==> config.mk <==
export PLATFORM = ihp-sg13g2
export DESIGN_NAME = aclk_keybuf
export DESIGN_NICKNAME = d
export VERILOG_FILES = /design/src/rtl/aclk_pkg.sv /design/src/rtl/aclk_idle_timer.sv /design/src/rtl/aclk_keybuf.sv
export SDC_FILE = /design/constraint.sdc
export NUM_CORES = 1
export LEC_CHECK = 0
export BUFFER_PORTS_ARGS = -buffer_cell sg13g2_buf_2
export CAP_MARGIN = 20
export CORE_UTILIZATION = 58
export CTS_CLUSTER_DIAMETER = 80
export DETAILED_ROUTE_END_ITERATION = 16
export PLACE_DENSITY = 0.95
export SETUP_SLACK_MARGIN = 0.15
export SLEW_MARGIN = 30
export SYNTH_ARGS = -nofsm -noshare
export SYNTH_HDL_FRONTEND = slang
export SYNTH_SLANG_ARGS = --single-unit
==> constraint.sdc <==
create_clock -name clock -period 2.8 [get_ports clock]
set_clock_uncertainty 0.05 [all_clocks]
set_input_delay 0.84 -clock clock [delete_from_list [all_inputs] [get_ports clock]]
set_output_delay 0.84 -clock clock [all_outputs]
set_load 0.1 [all_outputs]
==> src/rtl/aclk_pkg.sv <==
// -----------------------------------------------------------------------------
// aclk_pkg
// Shared definitions for the alarm/clock keypad entry path.
//   DIGIT_W_DEFAULT : default digit width (BCD)
//   BCD_MAX, HR_MS_MAX, HR_LS_MAX_AT_20, MIN_MS_MAX : 24-hour HH:MM digit limits
//   event_t / pick_event : one-event-per-cycle priority encoding
//                          (clear > backspace > load_req > key_valid)
// -----------------------------------------------------------------------------
package aclk_pkg;

    localparam int DIGIT_W_DEFAULT = 4;

    localparam int BCD_MAX         = 9;
    localparam int HR_MS_MAX       = 2;
    localparam int HR_LS_MAX_AT_20 = 3;
    localparam int MIN_MS_MAX      = 5;

    typedef enum logic [2:0] {
        EV_NONE  = 3'd0,
        EV_CLEAR = 3'd1,
        EV_BKSP  = 3'd2,
        EV_LOAD  = 3'd3,
        EV_KEY   = 3'd4
    } event_t;

    // Picks the single strobe that acts this cycle; the rest are dropped.
    function automatic event_t pick_event(input logic clr,
                                          input logic bksp,
                                          input logic load,
                                          input logic key_v);
        if (clr)   return EV_CLEAR;
        if (bksp)  return EV_BKSP;
        if (load)  return EV_LOAD;
        if (key_v) return EV_KEY;
        return EV_NONE;
    endfunction

endpackage

==> src/rtl/aclk_idle_timer.sv <==
// -----------------------------------------------------------------------------
// aclk_idle_timer
// Idle counter for a partially entered value.
//   clock, reset : clock and asynchronous active-high reset
//   restart      : zero the counter this edge (a user event or an auto-clear)
//   enable       : counting allowed (entry non-empty); held at zero otherwise
//   expire       : counter sits at TIMEOUT_CYC-1 while enabled, so the next
//                  edge should auto-clear the entry
// TIMEOUT_CYC = 0 removes the counter and expire is constant 0.
// -----------------------------------------------------------------------------
module aclk_idle_timer #(
    parameter int TIMEOUT_CYC = 0
) (
    input  logic clock,
    input  logic reset,
    input  logic restart,
    input  logic enable,
    output logic expire
);

    generate
        if (TIMEOUT_CYC > 0) begin : g_timer
            localparam int CW = (TIMEOUT_CYC > 1) ? $clog2(TIMEOUT_CYC) : 1;
            localparam logic [CW-1:0] LAST = CW'(TIMEOUT_CYC - 1);

            logic [CW-1:0] cnt_q;

            always_ff @(posedge clock or posedge reset) begin
                if (reset) begin
                    cnt_q <= '0;
                end else if (restart || !enable) begin
                    cnt_q <= '0;
                end else if (cnt_q != LAST) begin
                    cnt_q <= cnt_q + CW'(1);
                end
            end

            assign expire = enable && (cnt_q == LAST);
        end else begin : g_no_timer
            logic unused_inputs;
            assign unused_inputs = restart ^ enable ^ clock ^ reset;
            assign expire        = 1'b0;
        end
    endgenerate

endmodule

==> src/rtl/aclk_keybuf.sv <==
// -----------------------------------------------------------------------------
// aclk_keybuf
// Key-entry buffer between the keypad FSM and the alarm/time registers.
// Holds the last N_DIGITS accepted digits (slot 0 = newest / ls_min).
//   clock, reset   : clock and asynchronous active-high reset
//   key_valid, key : keypress strobe and value (values > 9 are rejected)
//   backspace      : drop the newest digit
//   clear          : empty the buffer
//   load_req       : commit request; accepted only when full and time_ok
//   digits         : slot i at bits [i*DIGIT_W +: DIGIT_W]
//   count, full    : digits entered / count == N_DIGITS
//   time_ok        : digits form a legal 24-hour HH:MM (or constant 1)
//   load_pulse, load_err, reject, timeout_pulse : registered one-cycle pulses
// -----------------------------------------------------------------------------
module aclk_keybuf
    import aclk_pkg::*;
#(
    parameter int N_DIGITS    = 4,
    parameter int DIGIT_W     = DIGIT_W_DEFAULT,
    parameter int TIMEOUT_CYC = 0,
    parameter int CHECK_TIME  = 1
) (
    input  logic                            clock,
    input  logic                            reset,
    input  logic                            key_valid,
    input  logic [DIGIT_W-1:0]              key,
    input  logic                            backspace,
    input  logic                            clear,
    input  logic                            load_req,
    output logic [N_DIGITS*DIGIT_W-1:0]     digits,
    output logic [$clog2(N_DIGITS+1)-1:0]   count,
    output logic                            full,
    output logic                            time_ok,
    output logic                            load_pulse,
    output logic                            load_err,
    output logic                            reject,
    output logic                            timeout_pulse
);

    localparam int CNT_W = $clog2(N_DIGITS + 1);
    localparam logic [CNT_W-1:0] CNT_FULL = CNT_W'(N_DIGITS);

    logic [DIGIT_W-1:0] slot_q [N_DIGITS];
    logic [DIGIT_W-1:0] slot_d [N_DIGITS];
    logic [CNT_W-1:0]   count_q, count_d;
    logic               load_pulse_d, load_err_d, reject_d, timeout_d;
    logic               key_bad;
    logic               expire;
    event_t             ev;

    assign ev      = pick_event(clear, backspace, load_req, key_valid);
    assign key_bad = key > DIGIT_W'(BCD_MAX);
    assign full    = (count_q == CNT_FULL);
    assign count   = count_q;

    // Any acting event (even a refused load or rejected key) restarts the
    // idle count; an auto-clear restarts it too.
    aclk_idle_timer #(
        .TIMEOUT_CYC (TIMEOUT_CYC)
    ) u_idle_timer (
        .clock   (clock),
        .reset   (reset),
        .restart ((ev != EV_NONE) || expire),
        .enable  (count_q != '0),
        .expire  (expire)
    );

    always_comb begin
        // NOTE: every output of this block gets a default first so no path
        // leaves a value unassigned, which would otherwise infer a latch.
        slot_d       = slot_q;
        count_d      = count_q;
        load_pulse_d = 1'b0;
        load_err_d   = 1'b0;
        reject_d     = 1'b0;
        timeout_d    = 1'b0;
        case (ev)
            EV_CLEAR: begin
                for (int i = 0; i < N_DIGITS; i++) slot_d[i] = '0;
                count_d = '0;
            end
            EV_BKSP: begin
                if (count_q != '0) begin
                    for (int i = 0; i < N_DIGITS - 1; i++) slot_d[i] = slot_q[i+1];
                    slot_d[N_DIGITS-1] = '0;
                    count_d            = count_q - CNT_W'(1);
                end
            end
            EV_LOAD: begin
                // Digits are held so the consumer samples them with load_pulse.
                if (full && time_ok) begin
                    load_pulse_d = 1'b1;
                    count_d      = '0;
                end else begin
                    load_err_d = 1'b1;
                end
            end
            EV_KEY: begin
                if (key_bad) begin
                    reject_d = 1'b1;
                end else begin
                    for (int i = 1; i < N_DIGITS; i++) slot_d[i] = slot_q[i-1];
                    slot_d[0] = key;
                    if (!full) count_d = count_q + CNT_W'(1);
                end
            end
            default: begin
                // A user event in the same cycle always wins over the timeout.
                if (expire) begin
                    for (int i = 0; i < N_DIGITS; i++) slot_d[i] = '0;
                    count_d   = '0;
                    timeout_d = 1'b1;
                end
            end
        endcase
    end

    always_ff @(posedge clock or posedge reset) begin
        if (reset) begin
            // NOTE: the slot array is a handful of flops, not a RAM, and its
            // reset value is architecturally visible, so it is reset here.
            slot_q        <= '{default: '0};
            count_q       <= '0;
            load_pulse    <= 1'b0;
            load_err      <= 1'b0;
            reject        <= 1'b0;
            timeout_pulse <= 1'b0;
        end else begin
            // NOTE: non-blocking assignments so every flop samples the
            // pre-edge values regardless of statement order.
            slot_q        <= slot_d;
            count_q       <= count_d;
            load_pulse    <= load_pulse_d;
            load_err      <= load_err_d;
            reject        <= reject_d;
            timeout_pulse <= timeout_d;
        end
    end

    always_comb begin
        digits = '0;
        for (int i = 0; i < N_DIGITS; i++) digits[i*DIGIT_W +: DIGIT_W] = slot_q[i];
    end

    generate
        if (CHECK_TIME == 1 && N_DIGITS == 4) begin : g_time_check
            // slot 3 = ms_hr, 2 = ls_hr, 1 = ms_min, 0 = ls_min
            assign time_ok = (slot_q[3] <= DIGIT_W'(HR_MS_MAX))
                          && (slot_q[2] <= DIGIT_W'(BCD_MAX))
                          && ((slot_q[3] != DIGIT_W'(HR_MS_MAX))
                              || (slot_q[2] <= DIGIT_W'(HR_LS_MAX_AT_20)))
                          && (slot_q[1] <= DIGIT_W'(MIN_MS_MAX))
                          && (slot_q[0] <= DIGIT_W'(BCD_MAX));
        end else begin : g_no_time_check
            assign time_ok = 1'b1;
        end
    endgenerate

endmodule

After elaboration in Yosys (flattened, before gate mapping) --
Index checks and enable logic that the tools add are counted.
Cells by class: $lt $le $gt $ge 6, $add $sub $neg 2, mux-type cells 32, reductions and logical operators 11, equality and inequality tests 10
Operators with widths (number):
- $pmux 16 s3 | 1
- $mux 3 | 12
- $mux 16 | 2
- $mux 1 | 16
- $pmux 3 s4 | 1
- $le 4x2->1 const B | 2
- $le 4x4->1 const B | 2
- $eq 3x2->1 const B | 2
- $eq 3x3->1 const B | 2
- $ne 2x2->1 const B | 3
- $reduce_bool 3->1 | 2
- $logic_and 1x1->1 | 5
- $reduce_and 5->1 | 1
- $gt 4x4->1 const B | 1
- $le 4x3->1 const B | 1
- $ne 4x2->1 const B | 1
- $reduce_bool 4->1 | 1
- $add 3x1->3 const B | 1
- $eq 3x1->1 const B | 1
- $reduce_and 3->1 | 1
- $sub 3x1->3 const B | 1
- $ne 2x1->1 const B | 1
- $logic_or 1x1->1 | 1
Word-level totals: logic and storage cells 69, register bits 22, bits of input ports 10, output and inout port bits 25

Depth between registers and ports, before layout --
Gate-level depths: netlist (run 1).
depth in word-level cells 14, depth in mapped cells 8, depth with buffers taken out 5

Hierarchy --
Synthesis (run 1) repeated with hierarchy kept, for this count alone.
Second synthesis, totals: cells, all modules 139, area total of the unflattened synthesis 2200.3 sq um
By module, submodules not included:
- aclk_keybuf | area an instance 2185.8 sq um, instances 1, cells an instance 137, seq. area each 1126.7 sq um
- aclk_idle_timer | area an instance 14.5 sq um, instances 1, cells an instance 2, seq. area each 0.0 sq um

Least setup slack after synthesis (run 1) --
Ideal clock, no wire load.
path type register to output, start register slot_q, in the netlist digits[6], end output time_ok, path buffers 0, data required time 1.910 ns, data arrival time 1.101 ns, setup slack 0.809 ns, cell stages (with the launch flop) 4, cells stage by stage dfrbpq_1 > and2_1 > nor4_2 > and3_1
On the way: cells in the longest elaborated chain, start to end 3
RTL lines:
- start: declaration | RTL line aclk_keybuf.sv:43 | logic [DIGIT_W-1:0] slot_q [N_DIGITS];
- start signal: assignment | RTL line aclk_keybuf.sv:131 | slot_q <= slot_d;
- $le 4x3->1 | RTL line aclk_keybuf.sv:152 | && (slot_q[1] <= DIGIT_W'(MIN_MS_MAX))
- $logic_and 1x1->1 | RTL line aclk_keybuf.sv:152
- $logic_and 1x1->1 | RTL line aclk_keybuf.sv:153 | && (slot_q[0] <= DIGIT_W'(BCD_MAX));
- end: declaration | RTL line aclk_keybuf.sv:33 | output logic time_ok,
Every way passes these cells.

Final worst setup path (run 1) --
Ends and elaborated chain as after synthesis.

==> reports/results.txt, run 1 <==
total CTS buffers - 5
WP buf/inv - 1
Root Buffer - buf_2
setup TNS - 0 ns
# DRC - 0
share of layout cells above drive strength 1 - 0.233
Avg Cell Area, Syn - 17.3 µm²
Ant. Diodes - 0
Synth top cells by count - dfrbpq_1 (22), mux2_1 (18), a21oi_1 (15), nand2b_1 (15), nand2_1 (12)
post-synthesis sequential area ratio - 0.452
Synth Net Count - 148
Post-Syn Area - 2380 µm²
Synth area leader - dfrbpq_1
max_cap viols - 0
required time of the critical path - 1.91 ns
TritonCTS sink count - 22
vias in the first global route - 1151
worst-skew pair later-pin latency - 0.20 ns
Starting Density - 0.622
Hold WC Path Type - reg2reg
slew margin rel. - 0.878
final period utilization - 0.695
Fin. Hold Viols - 0
crit path max fanout - 5
Worst-path clk slew - 0.07 ns
most numerous cell in the Yosys netlist - dfrbpq_1
Tightest Pin Transition - 0.305 ns
Avg WL per Cell - 26.8 µm
vias per inst - 6.40
Overall Power - 0.783 mW
initial DRC count - 107
CP Capture Type - primary output
Cell variety after synth - 26
critical path cell sequence - and2_1, nor4_2, and3_1, buf_2
FILL cells - 183
synth warn - 1
antenna violations before repair - 0
Die Ht - 99.1 µm
CP delay by family, top - simple AND/OR/NAND/NOR gates
fmax - 514 MHz
die footprint - 9820 µm²
CTS tree - built
largest net degree at the start of global routing - 9
ys flop type - dfrbpq_1
Post-Synthesis Cells - 138
final WL - 4.83 mm
unrepaired setup endpoints after global routing - no
largest cells by area after synthesis - dfrbpq_1 (45%), mux2_1 (14%), a21oi_1 (5.7%)
WS Path Type - reg2out
Reg-to-Reg Start - count[2]
# hold bufs at CTS - 0
grt total ovfl - 0
VDD IR-drop max - 1.54 mV
Final Util - 0.696
DR vias - 1152
CP peak stage delay - 0.23 ns
gr usage total - 0.0747
post-CTS sizing - 0
Port Buffer Count - 33
clock buffer depth - 2
placed insts - 173
postcts setup bufs - 0
final worst setup slack - 0.854 ns
num ports - 35
DP Worst Slack - 0.710 ns
routability cong. - 0.511
Yosys top cell area share - 0.452
Pre-antenna DRT Iters - 4
endpoints failing setup - 0
Worst Setup SP - digits[6]
H-tree levels - 2
Leak Pwr - 87.7 nW
Detail Placement HPWL - 3.87 mm
min cycle time layout - 1.95 ns
P&R area growth vs syn - 11.9%
Final Max Tran Viols - 0
Pwr per Cell Area - 294 nW/µm²
max-fanout violation count - 0
CP startpoint kind - flip-flop
Critical Path AT - 1.06 ns
Die Width - 99.1 µm
first-pass GRT wire length - 7.57 mm
Nets - 190
hold path start - digits[3]
status - complete, no violations
slowest cell on the critical path - dfrbpq_1
post-route ant nets - 0
Seq cells post-synth - 22
# Taps - 0
Finished Layout Cells - 180
core box area - 3830 µm²
num rows - 16
[placed cells by master (no fill, tap or decap)]
master / instances
mux2_1: 18
and2_1: 7
nand3_1: 1
inv_1: 7
nand4_1: 1
nand3b_1: 1
o21ai_1: 7
or3_1: 1
nor2_1: 6
buf_1: 10
dfrbpq_1: 22
and2_2: 1
nand2_1: 12
nor3_1: 4
nand2b_1: 15
tielo: 1
and3_1: 3
a221oi_1: 2
nor2b_2: 1
a21oi_1: 15
a21o_1: 3
nor4_1: 2
nand2b_2: 1
buf_2: 38
nor4_2: 1
[layout make-up]
cell class	count	area, µm²	area share
clock buffers	5	45.4	0.0170
clock inverters	2	10.9	0.00408
inverters	5	27.2	0.0102
multi-input cells	102	1120	0.422
flip-flops and latches	22	1080	0.404
tie cells	1	7.26	0.00272
repair buffers	43	372	0.140
[logic make-up after synthesis]
group	after synthesis	share of synthesized area
other	1	0.00305
muxes	18	0.137
DFF	22	0.452
buffers and inverters	13	0.0724
and+or+nand+nor	57	0.223
AOI/OAI and AO/OA	27	0.112
[power by group]
part | internal, mW | switching (mW) | total [mW]
clock | 0.0379 | 0.0670 | 0.105
combinational | 0.0654 | 0.145 | 0.210
sequential | 0.449 | 0.0184 | 0.468
total | 0.552 | 0.230 | 0.783
[through the flow]
step           instance area (µm²)  hold slack, ns
2_1_floorplan                 2380           0.561
3_5_place_dp                  2610           0.290
6_report                      2670           0.311
5_1_grt                       2670           0.322
3_3_place_gp                  2610           0.273
4_1_cts                       2670           0.312
[layer usage]
layer   routed length, µm  share of wire  vias to the layer above  track usage
Metal2               2580           0.53                      536        0.212
Metal4                207          0.043                        0      0.00306
Metal3               2040           0.42                       46       0.0985
Metal1                  -              -                      570            -
Metal5                  0              0                        -            0
[registers in the layout, indices dropped and copies added (netlist names)]
name,count
load_pulse,1
reject,1
count,3
load_err,1
digits,16
[path summary, 6_finish.rpt]
kind	end	slack [ns]	cells past startpoint
max	time_ok	0.85	4
min	digits[3]	0.31	1
max reg2reg	count[0]	1.40	5
min reg2reg	digits[3]	0.31	1
max in group asynchronous	load_err	1.38	4
min in group asynchronous	digits[0]	0.88	2
Note: power is estimated with default switching activity, not from simulation.
==> inputs of run 2 (changes only) <==
Settings changed: ABC_AREA set to 1, CORE_UTILIZATION 58 to 47, PLACE_DENSITY 0.95 to 0.86.
Clock period 2.8 ns to 1.6 ns, I/O delays scaled along.
==> run 2 against run 1 <==
  * Combinational power grew to 3.5 times the previous value
  * Worst hold slack worse by 0.040 ns
  * First-iteration DRC count is 47% lower
  * Non-clock buffer count is 14 higher
  * Worst setup slack worse by 0.65 ns
  * Synthesized cell count is 6.5% higher
  * Count of clock-buffer cells in the layout is 1 higher
  * Utilization is 7.1 points lower
  * Sequential share of layout area is 0.38 points higher
  * Die area is 7.3% higher
  * Via count is 1.6% higher
==> reports/results.txt, run 2 <==
status - complete, no violations
Ant. Diodes - 0
Worst Setup SP - digits[7]
initial DRC count - 57
post-synthesis sequential area ratio - 0.501
Placed Area - 2490 µm²
cell repeated most along the worst path - nor2_2
final WL - 4.54 mm
Int Power - 1.14 mW
Avg Cell Area, Syn - 14.6 µm²
core box area - 4320 µm²
switching pwr - 0.724 mW
antenna violations before repair - 0
Worst-path clk slew - 0.07 ns
CP Capture Type - primary output
Die Ht - 103 µm
slew margin rel. - 0.911
endpoints failing setup - 0
Avg WL per Cell - 22.0 µm
# hold bufs at CTS - 0
unrepaired setup endpoints after global routing - yes
Hold WC Path Type - reg2reg
routability cong. - 0.478
Pwr per Cell Area - 691 nW/µm²
CP startpoint kind - flip-flop
hold path depth - 2
Cell variety after synth - 21
first-pass GRT wire length - 7.08 mm
Final Max Tran Viols - 0
total CTS buffers - 5
Clock power frac - 0.102
final period utilization - 0.875
crit path max fanout - 2
Worst Hold Path EP - count[2]
worst r2r path cells - 7
Post-Syn Area - 2150 µm²
max_cap viols - 0
Metal4 GRT Util - 0
setup TNS - 0 ns
Metal4 Routed Length - 216 µm
H-tree levels - 2
Seq cells post-synth - 22
Tightest Pin Transition - 0.224 ns
min cycle time layout - 1.40 ns
clock buffer depth - 2
Synth top cells by count - dfrbpq_1 (22), nand2_1 (22), nor2_1 (22)
Starting Density - 0.498
Critical Path AT - 0.87 ns
Largest register FFs - 16
synth warn - 1
largest cells by area after synthesis - dfrbpq_1 (50%), nand2_1 (7.4%), nor2_1 (7.4%)
final instance area - 2700 µm²
grt total ovfl - 0
GR Util Metal2 - 0.170
switching part of the total - 0.388
P&R area growth vs syn - 25.5%
die footprint - 10500 µm²
Metal3 WL - 1.89 mm
critical path cell sequence - nor2_2, nand3_1, nor2_2, and2_2, buf_16
max-fanout violation count - 0
Post-Synthesis Cells - 147
VDD IR-drop max - 4.93 mV
GRT Metal3 Usage - 0.0863
CTS tree - built
largest net degree at the start of global routing - 9
hold path start - count[2]
Pre-antenna DRT Iters - 4
vias in the first global route - 1120
Logic pwr share - 0.398
WL Metal2 - 2.44 mm
Detail Placement HPWL - 3.56 mm
num rows - 17
slowest cell on the critical path - dfrbpq_2
# Taps - 0
Port Buffer Count - 33
Root Buffer - buf_2
Nets - 215
DR vias - 1171
worst-skew pair later-pin latency - 0.20 ns
num ports - 35
Top Usage Layer GRT - Metal2
fmax - 714 MHz
TritonCTS sink count - 22
Fin. Hold Viols - 0
required time of the critical path - 1.07 ns
vias per inst - 5.68
CP peak stage delay - 0.20 ns
commonest non-fill, non-tap cell in the layout - buf_2
Die Width - 103 µm
WS Path Type - reg2out
share of layout cells above drive strength 1 - 0.330
most frequent cells in the layout - buf_2 (37), buf_1 (25), nor2_1 (20), nand2_1 (17), a21oi_1 (15)
ys flop type - dfrbpq_1
Synth Net Count - 157
post-route ant nets - 0
Yosys top cell area share - 0.501
Synth area leader - dfrbpq_1
Reg-to-Reg Start - count[0]
# DRC - 0
gr usage total - 0.0611
Leak Pwr - 117 nW
RR Endpoint - digits[12]
FF-to-FF setup slack - 0.54 ns
sequential share of power - 0.500
run 2: changes by cell type after synthesis, sizes merged, moves of 7 or more:
cell,before,now
nand2,12,23
inv,5,17
and2,8,1
a22oi,0,12
nand3,1,10
mux2,18,0
nor2,6,23
nand2b,16,0
run 2: critical path, delay by kind of cell (launching register included):
| family | cells | cell delay, ns |
|---|---|---|
| buffers and inverters | 1 | 0.10 |
| AND/OR/NAND/NOR | 4 | 0.37 |
| flip-flops | 1 | 0.20 |
run 2: cells by family after synthesis:
logic type | share of synthesized area
and+or+nand+nor | 0.252
buffers and inverters | 0.0844
other | 0.00338
xor gates and xnor gates | 0.0135
DFF | 0.501
AOI/OAI and AO/OA | 0.145
run 2: stage by stage:
| stage | std cells | worst slack, ns | hold slack [ns] | total power [mW] | util |
|---|---|---|---|---|---|
| after detailed placement | 187 | 0.0431 | 0.259 | 1.61 | 0.576 |
| after global placement | 187 | 0.143 | 0.254 | 1.59 | 0.576 |
| after CTS | 195 | 0.152 | 0.275 | 1.80 | 0.594 |
| after floorplan | 147 | -0.00322 | 0.394 | 1.47 | - |
| after global routing | 206 | 0.132 | 0.288 | 1.93 | 0.625 |
| final | 206 | 0.199 | 0.272 | 1.86 | 0.625 |
run 2: how the worst max path moves through the flow:
stage | end | slack (ns) | cells after the start
2_1_floorplan | count[0] | -0.003 | 7
3_3_place_gp | digits[0] | 0.14 | 10
3_5_place_dp | digits[12] | 0.04 | 10
4_1_cts | time_ok | 0.15 | 5
5_1_grt | time_ok | 0.13 | 5
6_report | time_ok | 0.20 | 5
run 2: per-layer routing:
| metal | vias up | share of wire |
|---|---|---|
| Metal3 | 44 | 0.42 |
| Metal2 | 515 | 0.54 |
| Metal5 | - | 0 |
| Metal4 | 0 | 0.048 |
| Metal1 | 612 | - |
run 2: power by group through the flow:
stage          Clock (mW)  Combinational, mW  Sequential, mW
2_1_floorplan           0              0.223            1.25
3_3_place_gp            0              0.647           0.944
3_5_place_dp            0              0.659           0.948
4_1_cts             0.187              0.678           0.936
5_1_grt             0.209              0.783           0.941
6_report            0.190              0.743           0.932
run 2: repair_timing:
action,CTS,global route
resized for setup,2,14
setup buffers,0,11
pin swaps,0,4
endpoints found under the setup margin,1,1
run 2: layout make-up:
cell class | count | area (µm²)
clock buffer | 6 | 52.6
clock inverter | 2 | 10.9
fill | 232 | 1620
inverter | 17 | 105
multi-input combinational | 101 | 911
sequential | 22 | 1100
tie | 1 | 7.26
timing repair buffer | 57 | 510
==> inputs of run 3 (changes only) <==
Settings changed: CELL_PAD_IN_SITES_DETAIL_PLACEMENT set to 2, CELL_PAD_IN_SITES_GLOBAL_PLACEMENT set to 2, CORE_UTILIZATION 47 to 29.
==> run 3 against run 2 <==
  * Cell area rose by 0.81%
  * Utilization fell by 24 points
  * Critical path type unchanged
  * Critical path depth did not move
  * Largest cell class unchanged
  * Fmax fell by 0.49%
  * Combinational power fell by 0.9%
  * Die area rose by 39%
==> reports/results.txt, run 3 (synthesized netlist as in run 2, its figures left out) <==
commonest non-fill, non-tap cell in the layout - buf_2
P&R area growth vs syn - 26.5%
largest net degree at the start of global routing - 9
Largest register FFs - 16
vias in the first global route - 1185
total CTS buffers - 5
VDD IR-drop max - 2.73 mV
worst-skew pair later-pin latency - 0.19 ns
Root Buffer - buf_4
DR vias - 1117
TritonCTS sink count - 22
share of layout cells above drive strength 1 - 0.316
WHS - 0.271 ns
max-fanout violation count - 0
WS Path Type - reg2out
routability cong. - 0.473
Tightest Pin Transition - 0.217 ns
clock buffer depth - 2
Avg WL per Cell - 24.9 µm
Worst-path clk slew - 0.04 ns
# Taps - 0
antenna violations before repair - 0
CP Capture Type - primary output
core box area - 7110 µm²
crit path max fanout - 4
Final Max Tran Viols - 0
H-tree levels - 2
die footprint - 14700 µm²
most frequent cells in the layout - buf_2 (32), buf_1 (25), nor2_1 (19), nand2_1 (18)
# DRC - 0
Pre-antenna DRT Iters - 4
grt total ovfl - 0
status - complete, no violations
num rows - 22
unrepaired setup endpoints after global routing - no
max_cap viols - 0
endpoints failing setup - 0
initial DRC count - 31
final WL - 5.13 mm
num ports - 35
Critical Path AT - 0.88 ns
Nets - 215
min cycle time layout - 1.41 ns
Final Util - 0.383
Fin. Hold Viols - 0
slew margin rel. - 0.913
Die Ht - 121 µm
Hold WC Path Type - reg2reg
final period utilization - 0.880
Leak Pwr - 278 nW
gr usage total - 0.0494
post-route ant nets - 0
Port Buffer Count - 33
Ant. Diodes - 0
Die Width - 121 µm
Pwr per Cell Area - 710 nW/µm²
CTS tree - built
CP startpoint kind - flip-flop
required time of the critical path - 1.07 ns
fmax - 710 MHz
Starting Density - 0.303
Detail Placement HPWL - 3.97 mm
first-pass GRT wire length - 7.96 mm
vias per inst - 5.42
==> run 3: cell count changes in the layout (fill, tap and decap cells not counted), moves of 2 or more <==
cell / change
buf_2: -5
dfrbpq_1: +2
buf_4: +5
dfrbpq_2: -2
==> run 3: per-layer routing <==
metal / share of wire / vias to the layer above / global-route usage / wire length (µm)
Metal3: 0.43 / 4 / 0.0764 / 2200
Metal2: 0.57 / 499 / 0.127 / 2910
Metal5: 0 / - / 0 / 0
Metal4: 0.0031 / 0 / 0 / 16
Metal1: - / 614 / - / -
==> run 3: final cells by class <==
class                           count  area, µm²
Clock buffer                        6       79.8
Clock inverter                      2       10.9
Fill cell                         512       4390
Inverter                           17        103
Multi-Input combinational cell    101        911
Sequential cell                    22       1100
Tie cell                            1       7.26
Timing Repair Buffer               57        510
==> run 3: worst max-delay path: stages (launching register included) <==
cell and delay [ns]:
dfrbpq_2 0.20, nor2_2 0.06, nand3_1 0.11, nor2_2 0.08, and2_2 0.13, buf_16 0.10
==> run 3: repair_timing <==
action | CTS | global route
cloned | 0 | 0
pin swaps | 0 | 3
setup endpoints to repair | 1 | 1
setup buffers | 3 | 9
hold buffers | 0 | 0
gates resized for setup | 3 | 10
==> run 3: path summary, 6_finish.rpt <==
kind	cells after the start	from	end	slack, ns
max in group asynchronous	3	reset	digits[9]	0.65
min	2	count[2]	count[2]	0.27
max	5	digits[14]	time_ok	0.19
min in group asynchronous	2	reset	digits[11]	0.61
max reg2reg	9	digits[14]	count[0]	0.52
min reg2reg	2	count[2]	count[2]	0.27
==> run 3: power breakdown <==
group / internal, mW / switching, mW / total, mW
Clock: 0.126 / 0.125 / 0.251
Combinational: 0.196 / 0.540 / 0.736
Sequential: 0.874 / 0.0693 / 0.943
==> run 3: metrics by stage <==
step,TNS (ns),instances,setup WS (ns),cell area [µm²],power [mW]
2_1_floorplan,-0.00833,147,-0.00322,2180,1.47
3_3_place_gp,0,186,0.147,2480,1.60
3_5_place_dp,0,186,0.0885,2480,1.62
4_1_cts,0,197,0.152,2610,1.89
5_1_grt,0,206,0.130,2720,2.02
6_report,0,206,0.192,2720,1.93
